### src/rtl/cpu_control.sv
// cpu_control: multi-cycle LC-3b control sequencer.
// Walks fetch/decode/execute/memory/writeback, driving every datapath load and
// select line plus the memory strobes. Memory stalls are bounded by a wait
// counter; an expired wait latches mem_error and parks the FSM in HALT.

package lc3b_types;
    typedef enum logic [2:0] {
        alu_add,
        alu_and,
        alu_not,
        alu_pass,
        alu_sll,
        alu_srl,
        alu_sra
    } lc3b_aluop;
endpackage

module cpu_control
    import lc3b_types::*;
#(
    parameter int WAIT_LIMIT = 255
) (
    input  logic       clk,
    input  logic       rst,
    input  logic [3:0] opcode,
    input  logic       branch_enable,
    input  logic       imm5_enable,
    input  logic       offset11_enable,
    input  logic       d_bit,
    input  logic       a_bit,
    input  logic       mem_addr0,
    input  logic       mem_resp,
    output logic       load_pc,
    output logic       load_ir,
    output logic       load_regfile,
    output logic       load_mar,
    output logic       load_mdr,
    output logic       load_cc,
    output logic [1:0] pcmux_sel,
    output logic [1:0] alumux_sel,
    output logic [1:0] regfilemux_sel,
    output logic [1:0] marmux_sel,
    output logic [1:0] loadmux_sel,
    output logic       storemux_sel,
    output logic       mdrmux_sel,
    output logic       pcoffsetmux_sel,
    output logic       maradjmux_sel,
    output lc3b_aluop  aluop,
    output logic       mem_read,
    output logic       mem_write,
    output logic [1:0] mem_byte_enable,
    output logic       mem_error
);

    localparam logic [3:0] OP_BR   = 4'b0000;
    localparam logic [3:0] OP_ADD  = 4'b0001;
    localparam logic [3:0] OP_LDB  = 4'b0010;
    localparam logic [3:0] OP_STB  = 4'b0011;
    localparam logic [3:0] OP_JSR  = 4'b0100;
    localparam logic [3:0] OP_AND  = 4'b0101;
    localparam logic [3:0] OP_LDR  = 4'b0110;
    localparam logic [3:0] OP_STR  = 4'b0111;
    localparam logic [3:0] OP_NOT  = 4'b1001;
    localparam logic [3:0] OP_LDI  = 4'b1010;
    localparam logic [3:0] OP_STI  = 4'b1011;
    localparam logic [3:0] OP_JMP  = 4'b1100;
    localparam logic [3:0] OP_SHF  = 4'b1101;
    localparam logic [3:0] OP_LEA  = 4'b1110;
    localparam logic [3:0] OP_TRAP = 4'b1111;

    // Counter wide enough to hold WAIT_LIMIT itself (saturation value).
    localparam int CW = (WAIT_LIMIT > 0) ? $clog2(WAIT_LIMIT + 1) : 1;
    localparam logic [CW-1:0] LIMIT_VAL = CW'(WAIT_LIMIT);
    localparam logic [CW-1:0] LAST_WAIT = (WAIT_LIMIT > 0) ? CW'(WAIT_LIMIT - 1) : '0;

    // Three distinct read states so the read's successor needs no extra flag:
    // MEMRD (operand data), MEMRD_PTR (LDI/STI pointer), MEMRD_TRAP (vector).
    typedef enum logic [4:0] {
        FETCH1, FETCH2, FETCH3, DECODE,
        S_ALU, S_NOT, S_SHF, S_LEA,
        BR_TAKEN, S_JMP, JSR1, JSR2,
        CALC, MEMRD, MEMRD_PTR, IND, STR1, MEMWR, WB,
        TRAP1, TRAP2, MEMRD_TRAP, TRAP3, HALT
    } state_t;

    state_t        state_reg, state_next;
    logic [CW-1:0] wait_cnt_reg, wait_cnt_next;
    logic          mem_error_reg, mem_error_next;
    logic          mem_state;
    logic          timeout_hit;

    assign mem_state = (state_reg == FETCH2) || (state_reg == MEMRD) ||
                       (state_reg == MEMRD_PTR) || (state_reg == MEMRD_TRAP) ||
                       (state_reg == MEMWR);

    // Final stalled cycle allowed: this one also lacks mem_resp, so give up.
    assign timeout_hit = (WAIT_LIMIT != 0) && mem_state && !mem_resp &&
                         (wait_cnt_reg == LAST_WAIT);

    assign mem_error = mem_error_reg;

    // State, wait counter and sticky error registers.
    always_ff @(posedge clk) begin
        if (rst) begin
            state_reg     <= FETCH1;
            wait_cnt_reg  <= '0;
            mem_error_reg <= 1'b0;
        end else begin
            state_reg     <= state_next;
            wait_cnt_reg  <= wait_cnt_next;
            mem_error_reg <= mem_error_next;
        end
    end

    // Wait counter counts stalled memory cycles, clears everywhere else.
    always_comb begin
        wait_cnt_next  = '0;
        mem_error_next = mem_error_reg | timeout_hit;
        if ((WAIT_LIMIT != 0) && mem_state && !mem_resp) begin
            wait_cnt_next = (wait_cnt_reg == LIMIT_VAL) ? wait_cnt_reg
                                                        : wait_cnt_reg + CW'(1);
        end
    end

    // Next-state and Moore control outputs; defaults first, then per state.
    always_comb begin
        state_next      = state_reg;
        load_pc         = 1'b0;
        load_ir         = 1'b0;
        load_regfile    = 1'b0;
        load_mar        = 1'b0;
        load_mdr        = 1'b0;
        load_cc         = 1'b0;
        pcmux_sel       = 2'd0;
        alumux_sel      = 2'd0;
        regfilemux_sel  = 2'd0;
        marmux_sel      = 2'd0;
        loadmux_sel     = 2'd0;
        storemux_sel    = 1'b0;
        mdrmux_sel      = 1'b0;
        pcoffsetmux_sel = 1'b0;
        maradjmux_sel   = 1'b0;
        aluop           = alu_pass;
        mem_read        = 1'b0;
        mem_write       = 1'b0;
        mem_byte_enable = 2'b11;

        case (state_reg)
            FETCH1: begin
                marmux_sel = 2'd1;
                load_mar   = 1'b1;
                load_pc    = 1'b1;
                pcmux_sel  = 2'd0;
                state_next = FETCH2;
            end
            FETCH2: begin
                mem_read   = 1'b1;
                mdrmux_sel = 1'b1;
                load_mdr   = 1'b1;
                if (mem_resp)         state_next = FETCH3;
                else if (timeout_hit) state_next = HALT;
            end
            FETCH3: begin
                load_ir    = 1'b1;
                state_next = DECODE;
            end
            DECODE: begin
                case (opcode)
                    OP_ADD, OP_AND: state_next = S_ALU;
                    OP_NOT:         state_next = S_NOT;
                    OP_SHF:         state_next = S_SHF;
                    OP_LEA:         state_next = S_LEA;
                    OP_BR:          state_next = branch_enable ? BR_TAKEN : FETCH1;
                    OP_JMP:         state_next = S_JMP;
                    OP_JSR:         state_next = JSR1;
                    OP_LDR, OP_LDB, OP_STR, OP_STB, OP_LDI, OP_STI:
                                    state_next = CALC;
                    OP_TRAP:        state_next = TRAP1;
                    default:        state_next = FETCH1;
                endcase
            end
            S_ALU: begin
                alumux_sel   = imm5_enable ? 2'd2 : 2'd0;
                aluop        = (opcode == OP_AND) ? alu_and : alu_add;
                load_regfile = 1'b1;
                load_cc      = 1'b1;
                state_next   = FETCH1;
            end
            S_NOT: begin
                aluop        = alu_not;
                load_regfile = 1'b1;
                load_cc      = 1'b1;
                state_next   = FETCH1;
            end
            S_SHF: begin
                alumux_sel   = 2'd3;
                aluop        = !d_bit ? alu_sll : (a_bit ? alu_sra : alu_srl);
                load_regfile = 1'b1;
                load_cc      = 1'b1;
                state_next   = FETCH1;
            end
            S_LEA: begin
                regfilemux_sel = 2'd2;
                loadmux_sel    = 2'd2;
                load_regfile   = 1'b1;
                load_cc        = 1'b1;
                state_next     = FETCH1;
            end
            BR_TAKEN: begin
                pcmux_sel       = 2'd1;
                pcoffsetmux_sel = 1'b0;
                load_pc         = 1'b1;
                state_next      = FETCH1;
            end
            S_JMP: begin
                pcmux_sel  = 2'd2;
                load_pc    = 1'b1;
                state_next = FETCH1;
            end
            JSR1: begin
                regfilemux_sel = 2'd3;
                load_regfile   = 1'b1;
                state_next     = JSR2;
            end
            JSR2: begin
                if (offset11_enable) begin
                    pcmux_sel       = 2'd1;
                    pcoffsetmux_sel = 1'b1;
                end else begin
                    pcmux_sel = 2'd2;
                end
                load_pc    = 1'b1;
                state_next = FETCH1;
            end
            CALC: begin
                // Byte accesses address through the MAR adjust path; word
                // accesses use the ALU to add the scaled offset.
                if (opcode == OP_LDB || opcode == OP_STB) begin
                    marmux_sel    = 2'd3;
                    maradjmux_sel = 1'b1;
                end else begin
                    alumux_sel = 2'd1;
                    aluop      = alu_add;
                end
                load_mar = 1'b1;
                case (opcode)
                    OP_LDR, OP_LDB: state_next = MEMRD;
                    OP_STR, OP_STB: state_next = STR1;
                    default:        state_next = MEMRD_PTR;
                endcase
            end
            MEMRD, MEMRD_PTR, MEMRD_TRAP: begin
                mem_read   = 1'b1;
                mdrmux_sel = 1'b1;
                load_mdr   = 1'b1;
                if (mem_resp) begin
                    if (state_reg == MEMRD)          state_next = WB;
                    else if (state_reg == MEMRD_PTR) state_next = IND;
                    else                             state_next = TRAP3;
                end else if (timeout_hit) begin
                    state_next = HALT;
                end
            end
            IND: begin
                marmux_sel = 2'd2;
                load_mar   = 1'b1;
                state_next = (opcode == OP_LDI) ? MEMRD : STR1;
            end
            STR1: begin
                storemux_sel = 1'b1;
                aluop        = alu_pass;
                load_mdr     = 1'b1;
                state_next   = MEMWR;
            end
            MEMWR: begin
                mem_write = 1'b1;
                if (opcode == OP_STB) begin
                    mem_byte_enable = mem_addr0 ? 2'b10 : 2'b01;
                end
                if (mem_resp)         state_next = FETCH1;
                else if (timeout_hit) state_next = HALT;
            end
            WB: begin
                if (opcode == OP_LDB) begin
                    regfilemux_sel = 2'd2;
                    loadmux_sel    = {1'b0, mem_addr0};
                end else begin
                    regfilemux_sel = 2'd1;
                end
                load_regfile = 1'b1;
                load_cc      = 1'b1;
                state_next   = FETCH1;
            end
            TRAP1: begin
                regfilemux_sel = 2'd3;
                load_regfile   = 1'b1;
                state_next     = TRAP2;
            end
            TRAP2: begin
                marmux_sel    = 2'd3;
                maradjmux_sel = 1'b0;
                load_mar      = 1'b1;
                state_next    = MEMRD_TRAP;
            end
            TRAP3: begin
                // Vector sits in MDR; route it to the PC input.
                marmux_sel = 2'd2;
                pcmux_sel  = 2'd2;
                load_pc    = 1'b1;
                state_next = FETCH1;
            end
            HALT: begin
                state_next = HALT;
            end
            default: begin
                state_next = FETCH1;
            end
        endcase
    end

endmodule

### config.mk
export PLATFORM = ihp-sg13g2
export DESIGN_NAME = cpu_control
export DESIGN_NICKNAME = d
export VERILOG_FILES = /design/src/rtl/cpu_control.sv
export SDC_FILE = /design/constraint.sdc
export NUM_CORES = 1
export LEC_CHECK = 0
export BUFFER_PORTS_ARGS = -buffer_cell sg13g2_buf_4
export CORE_UTILIZATION = 45
export CTS_CLUSTER_SIZE = 6
export DETAILED_ROUTE_END_ITERATION = 7
export HOLD_SLACK_MARGIN = 0.02
export PLACE_DENSITY = 0.68
export SLEW_MARGIN = 20
export SYNTH_ARGS = -nofsm -noshare
export SYNTH_HDL_FRONTEND = slang
export SYNTH_SLANG_ARGS = --single-unit
### constraint.sdc
create_clock -name clk -period 3.8 [get_ports clk]
set_clock_uncertainty 0.15 [all_clocks]
set_input_delay 0.19 -clock clk [delete_from_list [all_inputs] [get_ports clk]]
set_output_delay 0.19 -clock clk [all_outputs]
set_load 0.05 [all_outputs]
# Yosys cells after proc, flatten, opt, wreduce, memory -nomap -nowiden
# Cells that the tools add are included.
# classes
reduce_logical	25
n_addsub	1
n_bitwise	2
n_mux	43
eq_ne	39
# op_table
op	count
5-bit one-hot mux with 13 select lines	1
5-bit one-hot mux with 9 select lines	1
5-bit by 4-bit equality test with 1-bit output, second input constant	8
5-bit equality test, second input constant	8
5-bit 2-to-1 mux	7
4-bit equality test, second input constant	7
5-bit by 3-bit equality test with 1-bit output, second input constant	4
2-bit 2-to-1 mux	10
2-bit one-hot mux with 3 select lines	3
4-bit by 3-bit equality test with 1-bit output, second input constant	4
8-bit equality test, second input constant	2
1-bit 2-to-1 mux	16
5-bit OR reduction	3
2-bit OR reduction	7
3-bit one-hot mux with 4 select lines	1
5-bit by 2-bit equality test with 1-bit output, second input constant	2
5-bit one-hot mux with 2 select lines	1
8-bit by 1-bit adder with 8-bit output, second input constant	1
4-bit by 2-bit equality test with 1-bit output, second input constant	2
2-bit one-hot mux with 4 select lines	1
4-bit OR reduction	2
7-bit OR reduction	1
6-bit OR reduction	1
5-bit by 1-bit equality test with 1-bit output, second input constant	1
other kinds (11)	16
# word_totals
output_inout_bits	28
in_bits	13
elab_cells	113
regBits	14

# Logic depth before layout (Yosys ltp)
# Gate-level depths: netlist of the first run.
# depth
word_depth	10
mapped_depth	8
mapped_depth_nobuf	6

# Least setup slack after synthesis of the first run
# No wires, ideal clock.
# synth_timing
path_kind	register to output
from	register state_reg[3]
to	output mem_byte_enable[0]
path_stages_with_launch	6
n_path_buf	1
arrival_ns	1.758
slack_ns	1.702
required_time_ns	3.460
path_cell_list	dfrbpq_1 buf_4 nor2_1 nand2_1 nor3_1 nand4_1
# synth_via
elab_chain_len	2
# synth_lines
item	line	text
from (decl)	86	state_t state_reg, state_next;
from (signal assigned)	109	state_reg <= state_next;
5-bit equality test	148	case (state_reg)
2-bit 2-to-1 mux	148	
to (decl)	51	output logic [1:0] mem_byte_enable,
# No other way between the ends.

# Worst setup path after layout of the first run
# layout_timing
from	register state_reg[4]
to	output load_pc
# layout_via
elab_chain_len	3
elab_cells_between_ends	7
classes_between	4 x eq/ne; 1 x mux; 2 x reduce/logical
# layout_lines
item	line	text
5-bit equality test, or another cell as far along	148	
5-bit OR reduction (no line) (*)	n/a	
1-bit 2-to-1 mux (*)	148	
to (decl)	33	output logic load_pc,
# Every way passes the cells marked *; elsewhere a longest branch is shown, timed or not.

==> run_results.csv, run 1 <==
group,metric,value,unit
synthesis,synth.cell_area,0.00279,mm2
routing,ant_nets,0,
setup_path,crit_chain,"buf_1, buf_1, nand2b_1, nor2_1, a21oi_1, o21ai_1, buf_4",
pwr,leakagePower,164,nW
sta,finalSetupViolCount,0,
cts,path_clk_slew,0.05,ns
sta,finalMaxSlewViolations,0,
cts,cts_tree,"built",
sta,hold_viol_final,0,
setup_path,required,3.46,ns
sta,worst_pin_slew,0.277,ns
sta,rsz0062_at_grt,"false",
grt,grt_pass1_vias,1707,
placed_design,gp_congestion,0.493,
synthesis,ys_seq_elements,14,
synthesis,yosysTopAreaCell,"dfrbpq_1",
routing,via_per_inst,6.00,
grt,grt_pass1_wl,10.5,mm
floorplanning,rows,20,
sta,relSlewSlack,89.0,%
run,cap_viol_max_count,0,
synthesis,yosysWarnings,1,
cts,cts_max_level,1,
layout,largest_reg_flops,8,
routing,drt-total-wl,6.48,mm
layout,fin_nets,313,
layout,diodes,0,
floorplanning,initial_core_util,47.1,%
placed_design,port_buffers,40,
placed_design,place_inst,294,
cts,cts_resized,0,
synthesis,synth_cell_types,32,
pwr,powerDensity,129,mW/mm2
synthesis,synth_top_cell_area_share,24.6,%
cts,cts_buffer_depth,2,
cts,numCtsBuffers,3,
grt,grt_max_degree,9,
setup_path,max_stage_delay,0.22,ns
setup_path,critPathTopFamily,"buffers and inverters",
synthesis,avgSynthCellArea,11.7,um2
pwr,ir_worst_vdd,1100,uV
sta,drv_fanout,0,
floorplanning,tap_cells,0,
grt,overflow,0,
layout,drive_gt1_share,16.4,%
grt,track_usage,7.06,%
setup_path,worstPathArrival,1.57,ns
grt,antenna_found_initial,0,
cts,cts.sinks,14,
setup_path,criticalPathCategory,"reg -> out",
routing,drt_iter0_drc,132,
setup_path,startpoint_type,"flop",
layout,area_delta_synth_final,24.6,%
floorplanning,die_h,114,um
run_status,status,"completed",
layout,final_cells,298,
setup_path,cpMostUsedCell,"buf_1",
layout,final_common_cell,"buf_4",
routing,drcViolationCount,0,
synthesis,ys_seq_area_share,24.6,%
floorplanning,core,0.00591,mm2
cts,post-cts-setup-buffers,0,
sta,min_period,1.91,ns
sta,max_freq,524,MHz
sta,fin_setup_tns,0,ns
setup_path,cp_max_fo,8,
worst_hold_path,hp-class,"reg -> reg",
floorplanning,ios,41,
layout,layout_common_cells,"buf_4 (43), nor2_1 (33), a21oi_1 (26)",
floorplanning,die-area,0.0129,mm2
cts,root_buffer,"buf_4",
sta,finalCritPeriodShare,50.2,%
setup_path,cp-end-kind,"output pin",
routing,vias,1788,
floorplanning,die_width,114,um
synthesis,synthTopCellsByArea,"dfrbpq_1 (25%), nor2_1 (8.6%), a21oi_1 (8.5%)",
synthesis,netlist_instances,239,
routing,dr.pass1.iters,4,
setup_path,crit_slowest_cell,"nand2b_1",
setup_path,cp.buffers_inverters,3,
cts,clkLatencyLatePin,0.17,ns
routing,wl_per_cell,21.7,um
placed_design,dp_hpwl,5.38,mm
worst min-delay path, cell delays in order (launching register included):
cell	delay [ns]
dfrbpq_1	0.20
a21oi_1	0.05
nor2_1	0.03
synth_stat cells, drive strengths merged:
master,n
a21o,2
a21oi,26
a221oi,4
a22oi,3
and2,8
and3,2
and4,3
buf,18
dfrbpq,14
inv,7
nand2,21
nand2b,16
nand3,5
nand3b,3
nand4,5
nor2,35
nor2b,8
nor3,18
nor4,3
o21ai,24
or2,4
or3,3
tiehi,1
xnor2,2
xor2,4
power by group:
part	internal, W	switching, W
logic	0.0000649	0.000114
registers	0.000206	0.00000400
clock network	0.0000291	0.0000285
total	0.000300	0.000147
cell families (layout without fill, tap and decap cells):
| family | count (synthesis) | count (layout) | share of synthesized area (%) |
|---|---|---|---|
| buffers and inverters | 25 | 71 | 8.33 |
| AO/OA/AOI/OAI | 59 | 59 | 20.4 |
| other | 1 | 14 | 0.260 |
| flip-flops | 14 | 14 | 24.6 |
| AND/OR/NAND/NOR | 134 | 134 | 43.2 |
| XOR/XNOR | 6 | 6 | 3.13 |
repair_timing:
action / 4_1_cts / 5_1_grt
endpoints found under the setup margin: 0 / 0
hold buffers: 1 / 0
hold endpoints to repair: 1 / 0
metrics by stage:
step	power, W	utilization, %	setup WS [ns]	hold slack, ns	area (um2)
floorplan	0.000337	-	1.70	0.0959	2880
global placement	0.000393	57.7	2.15	0.148	3410
detailed placement	0.000391	57.7	2.14	0.154	3410
CTS	0.000448	58.7	1.93	0.167	3470
global route	0.000470	58.7	1.73	0.188	3470
finish	0.000447	58.7	1.89	0.164	3470
layout make-up:
class / count / area, um2
clock buffer: 3 / 43.5
fill: 375 / 2440
inverter: 7 / 38.1
multi-input combinational: 199 / 1860
sequential: 14 / 686
tie: 14 / 102
timing repair buffer: 61 / 742
worst paths after layout:
path / startpoint / end / slack (ns) / depth (start not counted)
max: state_reg[4] / load_pc / 1.89 / 7
max reg2reg: state_reg[4] / state_reg[2] / 2.16 / 8
min: wait_cnt_reg[7] / wait_cnt_reg[7] / 0.16 / 2
min reg2reg: wait_cnt_reg[7] / wait_cnt_reg[7] / 0.16 / 2
layer usage:
metal / routed length (um) / part of all wire, % / vias up / global-route usage [%]
Metal1: - / - / 937 / -
Metal2: 3240 / 50 / 814 / 16.8
Metal3: 3080 / 47 / 37 / 11.8
Metal4: 165 / 2.5 / 0 / 0.188
Metal5: 0 / 0 / - / 0
Note: power is estimated with default switching activity, not from simulation.
==> run 2: changes to the inputs <==
- ABC_AREA: default -> 1
- PLACE_DENSITY: 0.68 -> 0.72
- clock period: 3.8 -> 1.5 ns (I/O delays scaled with it)
==> run_results.csv, run 2 <==
group,metric,value,unit
run_status,status,"completed",
worst_hold_path,hp-class,"in -> reg",
layout,diodes,0,
pwr,leakagePower,141,nW
layout,area_delta_synth_final,32.0,%
pwr,ir_worst_vdd,4420,uV
layout,drive_gt1_share,22.2,%
routing,drcViolationCount,0,
synthesis,netlist_instances,233,
setup_path,timing.rr.end,"state_reg[1]",
synthesis,synthFlopType,"dfrbpq_1",
layout,final_common_cell,"buf_4",
synthesis,synth_top_cell_area_share,27.3,%
synthesis,synthTopCellsByCount,"nor2_1 (38), inv_1 (36), nand2_1 (36)",
sta,hold_viol_final,0,
routing,dr.pass1.iters,4,
pwr,clkPwrFrac,11.0,%
setup_path,required,1.40,ns
synthesis,synth_cell_types,27,
routing,vias,1608,
sta,relSlewSlack,89.9,%
floorplanning,die-area,0.0120,mm2
synthesis,yosysTopAreaCell,"dfrbpq_1",
synthesis,synthTopCellsByArea,"dfrbpq_1 (27%), nor2_1 (11%), nand2_1 (10%)",
setup_path,cp-end-kind,"flop",
setup_path,crit_start,"state_reg[4]",
layout,fillers,323,
synthesis,synth_most_common_cell,"nor2_1",
layout,multi_input_area,0.00158,mm2
sta,finalMaxSlewViolations,0,
floorplanning,rows,19,
floorplanning,die_width,110,um
routing,ant_nets,0,
routing,wl_metal4,213,um
sta,finalSetupViolCount,0,
sta,rsz0062_at_grt,"false",
cts,cts_tree,"built",
placed_design,port_buffers,40,
synthesis,yosysWarnings,1,
floorplanning,die_h,110,um
synthesis,ys_seq_elements,14,
layout,fin_nets,312,
cts,clkLatencyLatePin,0.17,ns
sta,fin_setup_tns,0,ns
sta,hold-worst-slack,0.0793,ns
grt,overflow,0,
floorplanning,ios,41,
setup_path,worst-r2r-cell-count,8,
placed_design,gp_congestion,0.516,
pwr,switching_power,0.000482,W
placed_design,dp_hpwl,5.07,mm
grt,grt_pass1_vias,1649,
cts,cts.sinks,14,
setup_path,reg2reg_from,"state_reg[4]",
synthesis,ys_seq_area_share,27.3,%
routing,wl_per_cell,19.5,um
routing,drt-metal2-wl,3.27,mm
pwr,swShare,36.7,%
grt,antenna_found_initial,0,
pwr,seq_power_share,42.9,%
grt,track_usage,6.74,%
cts,cts_buffer_depth,2,
routing,drt_iter0_drc,75,
sta,worst_pin_slew,0.254,ns
setup_path,ff2ff_setup_slack,0.11,ns
sta,drv_fanout,0,
layout,largest_reg_flops,8,
cts,root_buffer,"buf_4",
pwr,p_int,0.000830,W
routing,metal3WireLength,2.31,mm
routing,via_per_inst,5.41,
setup_path,worstPathArrival,1.30,ns
sta,min_period,1.39,ns
pwr,pwr-share-comb,46.1,%
sta,max_freq,718,MHz
setup_path,criticalPathCategory,"reg -> reg",
grt,grt_pass1_wl,9.48,mm
sta,finalCritPeriodShare,92.9,%
pwr,powerDensity,396,mW/mm2
cts,cts_max_level,1,
synthesis,synth.cell_area,0.00251,mm2
layout,layout_common_cells,"buf_4 (44), nor2_1 (36), inv_1 (36)",
synthesis,avgSynthCellArea,10.8,um2
cts,numCtsBuffers,3,
routing,highest-signal-layer,"Metal4",
floorplanning,initial_core_util,47.0,%
routing,drt-total-wl,5.79,mm
run,cap_viol_max_count,0,
floorplanning,tap_cells,0,
cts,path_clk_slew,0.05,ns
floorplanning,core,0.00534,mm2
grt,grt_max_degree,9,
setup_path,endpoint,"state_reg[1]",
layout,seq_area,691,um2
setup_path,cp_max_fo,6,
setup_path,startpoint_type,"flop",
-- run 2: changes by cell type after synthesis, sizes merged, moves of 4 or more --
cell,change
nand2,+17
a221oi,-4
nand3,+15
and2,-8
a21oi,-10
o21ai,-15
nand2b,-10
inv,+31
or2,-4
nor2,+8
buf,-15
-- run 2: worst min path at each step --
stage	startpoint	to	slack [ns]	depth (start not counted)
floorplan	rst	mem_error	-0.02	1
global placement	rst	mem_error	0.05	2
detailed placement	rst	mem_error	0.06	2
CTS	mem_resp	state_reg[2]	0.07	5
global route	mem_resp	state_reg[2]	0.10	5
finish	mem_resp	state_reg[2]	0.08	5
-- run 2: per-stage QoR --
stage / total power, W / cells / worst slack, ns / utilization, % / cell area, um2
global route: 0.00138 / 297 / 0.0132 / 62.0 / 3310
finish: 0.00131 / 297 / 0.107 / 62.0 / 3310
global placement: 0.00116 / 292 / 0.0356 / 60.3 / 3220
CTS: 0.00131 / 296 / 0.00803 / 61.4 / 3280
floorplan: 0.000947 / 246 / 0.0231 / - / 2610
detailed placement: 0.00116 / 292 / 0.0218 / 60.3 / 3220
-- run 2: layout make-up --
| type | count | area share, % |
|---|---|---|
| Sequential cell | 14 | 20.9 |
| Clock buffer | 3 | 1.32 |
| Timing Repair Buffer | 51 | 20.5 |
| Inverter | 38 | 6.47 |
| Multi-Input combinational cell | 177 | 47.8 |
| Tie cell | 14 | 3.07 |
-- run 2: power by group through the flow --
stage / Clock (W) / Sequential, W / Combinational, W
finish: 0.000145 / 0.000563 / 0.000605
detailed placement: 0 / 0.000566 / 0.000596
global placement: 0 / 0.000565 / 0.000593
CTS: 0.000150 / 0.000559 / 0.000600
global route: 0.000162 / 0.000565 / 0.000654
floorplan: 0 / 0.000560 / 0.000387
-- run 2: worst max-delay path, cell delays in order, from the launching register on --
cell and delay (ns):
dfrbpq_1 0.27, nand3_1 0.21, nor2b_2 0.09, nor2_2 0.06
nand3_1 0.07, nand3_1 0.11, buf_4 0.11, a21o_1 0.13
a21oi_2 0.08
-- run 2: layer usage --
| metal | vias to the layer above | global-route usage [%] |
|---|---|---|
| Metal1 | 876 | - |
| Metal2 | 695 | 18.6 |
| Metal3 | 37 | 9.48 |
| Metal4 | 0 | 0.160 |
| Metal5 | - | 0 |
-- run 2: logic make-up after synthesis --
logic type / share of synthesized area (%)
simple gates: 49.6
buf+inv: 10.1
compound gates: 11.0
flops: 27.3
xor+xnor: 1.74
other cells: 0.289
-- run 2: repair_timing --
item	in CTS	in global routing
setup buffers	0	1
hold buffers	1	0
gates resized for setup	0	6
endpoints found under the hold margin	1	0
setup endpoints to repair	0	21
==> run 3: changes to the inputs <==
- ABC_AREA: 1 -> default
- PLACE_DENSITY: 0.72 -> 0.7
- RECOVER_POWER: default -> 25
==> run_results.csv, run 3 (synthesis gave the netlist of run 1 again) <==
group,metric,value,unit
placed_design,place_inst,300,
setup_path,criticalPathCategory,"reg -> out",
floorplanning,die-area,0.0129,mm2
routing,vias,1800,
sta,worst_slack,0.0920,ns
setup_path,worstPathArrival,1.18,ns
layout,largest_reg_flops,8,
pwr,pwr-share-comb,40.4,%
cts,cts_tree,"built",
setup_path,max_stage_delay,0.25,ns
sta,max_freq,710,MHz
pwr,powerDensity,327,mW/mm2
setup_path,startpoint_type,"flop",
grt,grt_max_degree,9,
setup_path,required,1.27,ns
cts,root_buffer,"buf_4",
run_status,status,"completed",
placed_design,place_worst_setup_slack,0.115,ns
setup_path,crit_start,"state_reg[4]",
floorplanning,core,0.00591,mm2
sta,worst_pin_slew,0.294,ns
sta,finalMaxSlewViolations,0,
routing,dr.pass1.iters,4,
pwr,ir_worst_vdd,3730,uV
layout,final_cells,309,
grt,grt_pass1_vias,1830,
placed_design,dp_hpwl,5.49,mm
grt,grt_pass1_wl,10.9,mm
sta,rsz0062_at_grt,"true",
floorplanning,die_h,114,um
layout,diodes,0,
setup_path,worst-r2r-cell-count,6,
setup_path,crit_slowest_cell,"dfrbpq_1",
pwr,swShare,33.1,%
pwr,finalPower,0.00117,W
pwr,switching_power,0.000387,W
sta,fin_setup_tns,0,ns
layout,final_common_cell,"buf_4",
floorplanning,tap_cells,0,
floorplanning,rows,20,
grt,overflow,0,
sta,relSlewSlack,88.3,%
setup_path,crit_chain,"nand2b_2, buf_1, a21oi_2, a21o_1, a22oi_1, inv_1, buf_4",
routing,drt_iter0_drc,118,
sta,drv_fanout,0,
setup_path,reg2reg_from,"wait_cnt_reg[1]",
layout,area_delta_synth_final,28.7,%
worst_hold_path,hp-class,"in -> reg",
setup_path,cp-end-kind,"output pin",
routing,drt-total-wl,6.78,mm
sta,min_period,1.41,ns
cts,clkLatencyLatePin,0.18,ns
placed_design,gp_congestion,0.495,
layout,layout_common_cells,"buf_4 (37), nor2_1 (32), buf_1 (29)",
routing,via_per_inst,5.83,
routing,drcViolationCount,0,
pwr,clkPwrFrac,13.5,%
pwr,leakagePower,158,nW
setup_path,cp_max_fo,7,
layout,final_util,60.6,%
placed_design,port_buffers,40,
floorplanning,initial_core_util,47.1,%
layout,drive_gt1_share,20.4,%
pwr,p_int,0.000785,W
cts,cts.sinks,14,
layout,fin_nets,323,
floorplanning,ios,41,
sta,finalSetupViolCount,0,
setup_path,ff2ff_setup_slack,0.11,ns
floorplanning,die_width,114,um
grt,antenna_found_initial,0,
cts,cts_max_level,1,
run,cap_viol_max_count,0,
setup_path,endpoint,"load_mar",
cts,path_clk_slew,0.05,ns
pwr,seq_power_share,46.1,%
setup_path,timing.rr.end,"state_reg[1]",
routing,wl_per_cell,21.9,um
routing,ant_nets,0,
cts,cts_buffer_depth,2,
grt,track_usage,7.28,%
sta,hold_viol_final,0,
sta,finalCritPeriodShare,93.9,%
cts,numCtsBuffers,3,
[run 3: cell count changes in the layout (fill, tap and decap cells not counted), moves of 6 or more]
cell,previous run,this run
nand2_1,33,18
nand2b_1,6,14
and2_1,0,8
buf_4,44,37
buf_1,8,29
a21oi_1,14,24
o21ai_1,9,24
inv_1,36,7
buf_2,1,7
nand3_1,20,5
[run 3: final cells by class]
cell class	count	area (um2)
fillers	362	2330
multi-input cells	199	1910
repair buffers	71	800
flip-flops and latches	14	689
tie cells	14	102
clock buffers	4	50.8
inverters	7	38.1
[run 3: repair_timing]
| item | 4_1_cts | 5_1_grt |
|---|---|---|
| pin swaps | 1 | 1 |
| setup buffers | 1 | 3 |
| hold buffers | 1 | 0 |
| endpoints found under the setup margin | 3 | 19 |
| endpoints found under the hold margin | 1 | 0 |
| gates resized for setup | 1 | 13 |
[run 3: power by group through the flow]
stage,sequential [W],clock (W),combinational [W]
global route,0.000542,0.000172,0.000509
floorplan,0.000537,0,0.000320
detailed placement,0.000546,0,0.000456
CTS,0.000538,0.000161,0.000461
global placement,0.000546,0,0.000458
finish,0.000540,0.000158,0.000474
[run 3: critical path, delay by kind of cell, from the launching register on]
| kind | cells | cell delay [ns] |
|---|---|---|
| compound gates | 3 | 0.31 |
| flops | 1 | 0.25 |
| simple gates | 1 | 0.14 |
| buf+inv | 3 | 0.31 |
[run 3: worst min-delay path by stage]
stage | from | slack [ns] | depth (start not counted) | end
detailed placement | rst | 0.08 | 2 | mem_error
global route | mem_resp | 0.12 | 5 | state_reg[0]
floorplan | rst | -0.02 | 1 | mem_error
global placement | rst | 0.07 | 2 | mem_error
finish | mem_resp | 0.09 | 5 | state_reg[0]
CTS | mem_resp | 0.08 | 5 | state_reg[0]
[run 3: through the flow]
step                      instance area, um2  hold slack (ns)
after CTS                               3550           0.0816
after floorplan                         2910          -0.0191
after detailed placement                3480           0.0792
final                                   3590           0.0933
after global placement                  3480           0.0717
after global routing                    3590            0.124
[run 3: metal layers]
metal / wire length [um] / GRT usage [%] / vias up
Metal4: 172 / 0 / 0
Metal2: 3680 / 18.8 / 799
Metal5: 0 / 0 / -
Metal3: 2930 / 11.2 / 43
Metal1: - / - / 958
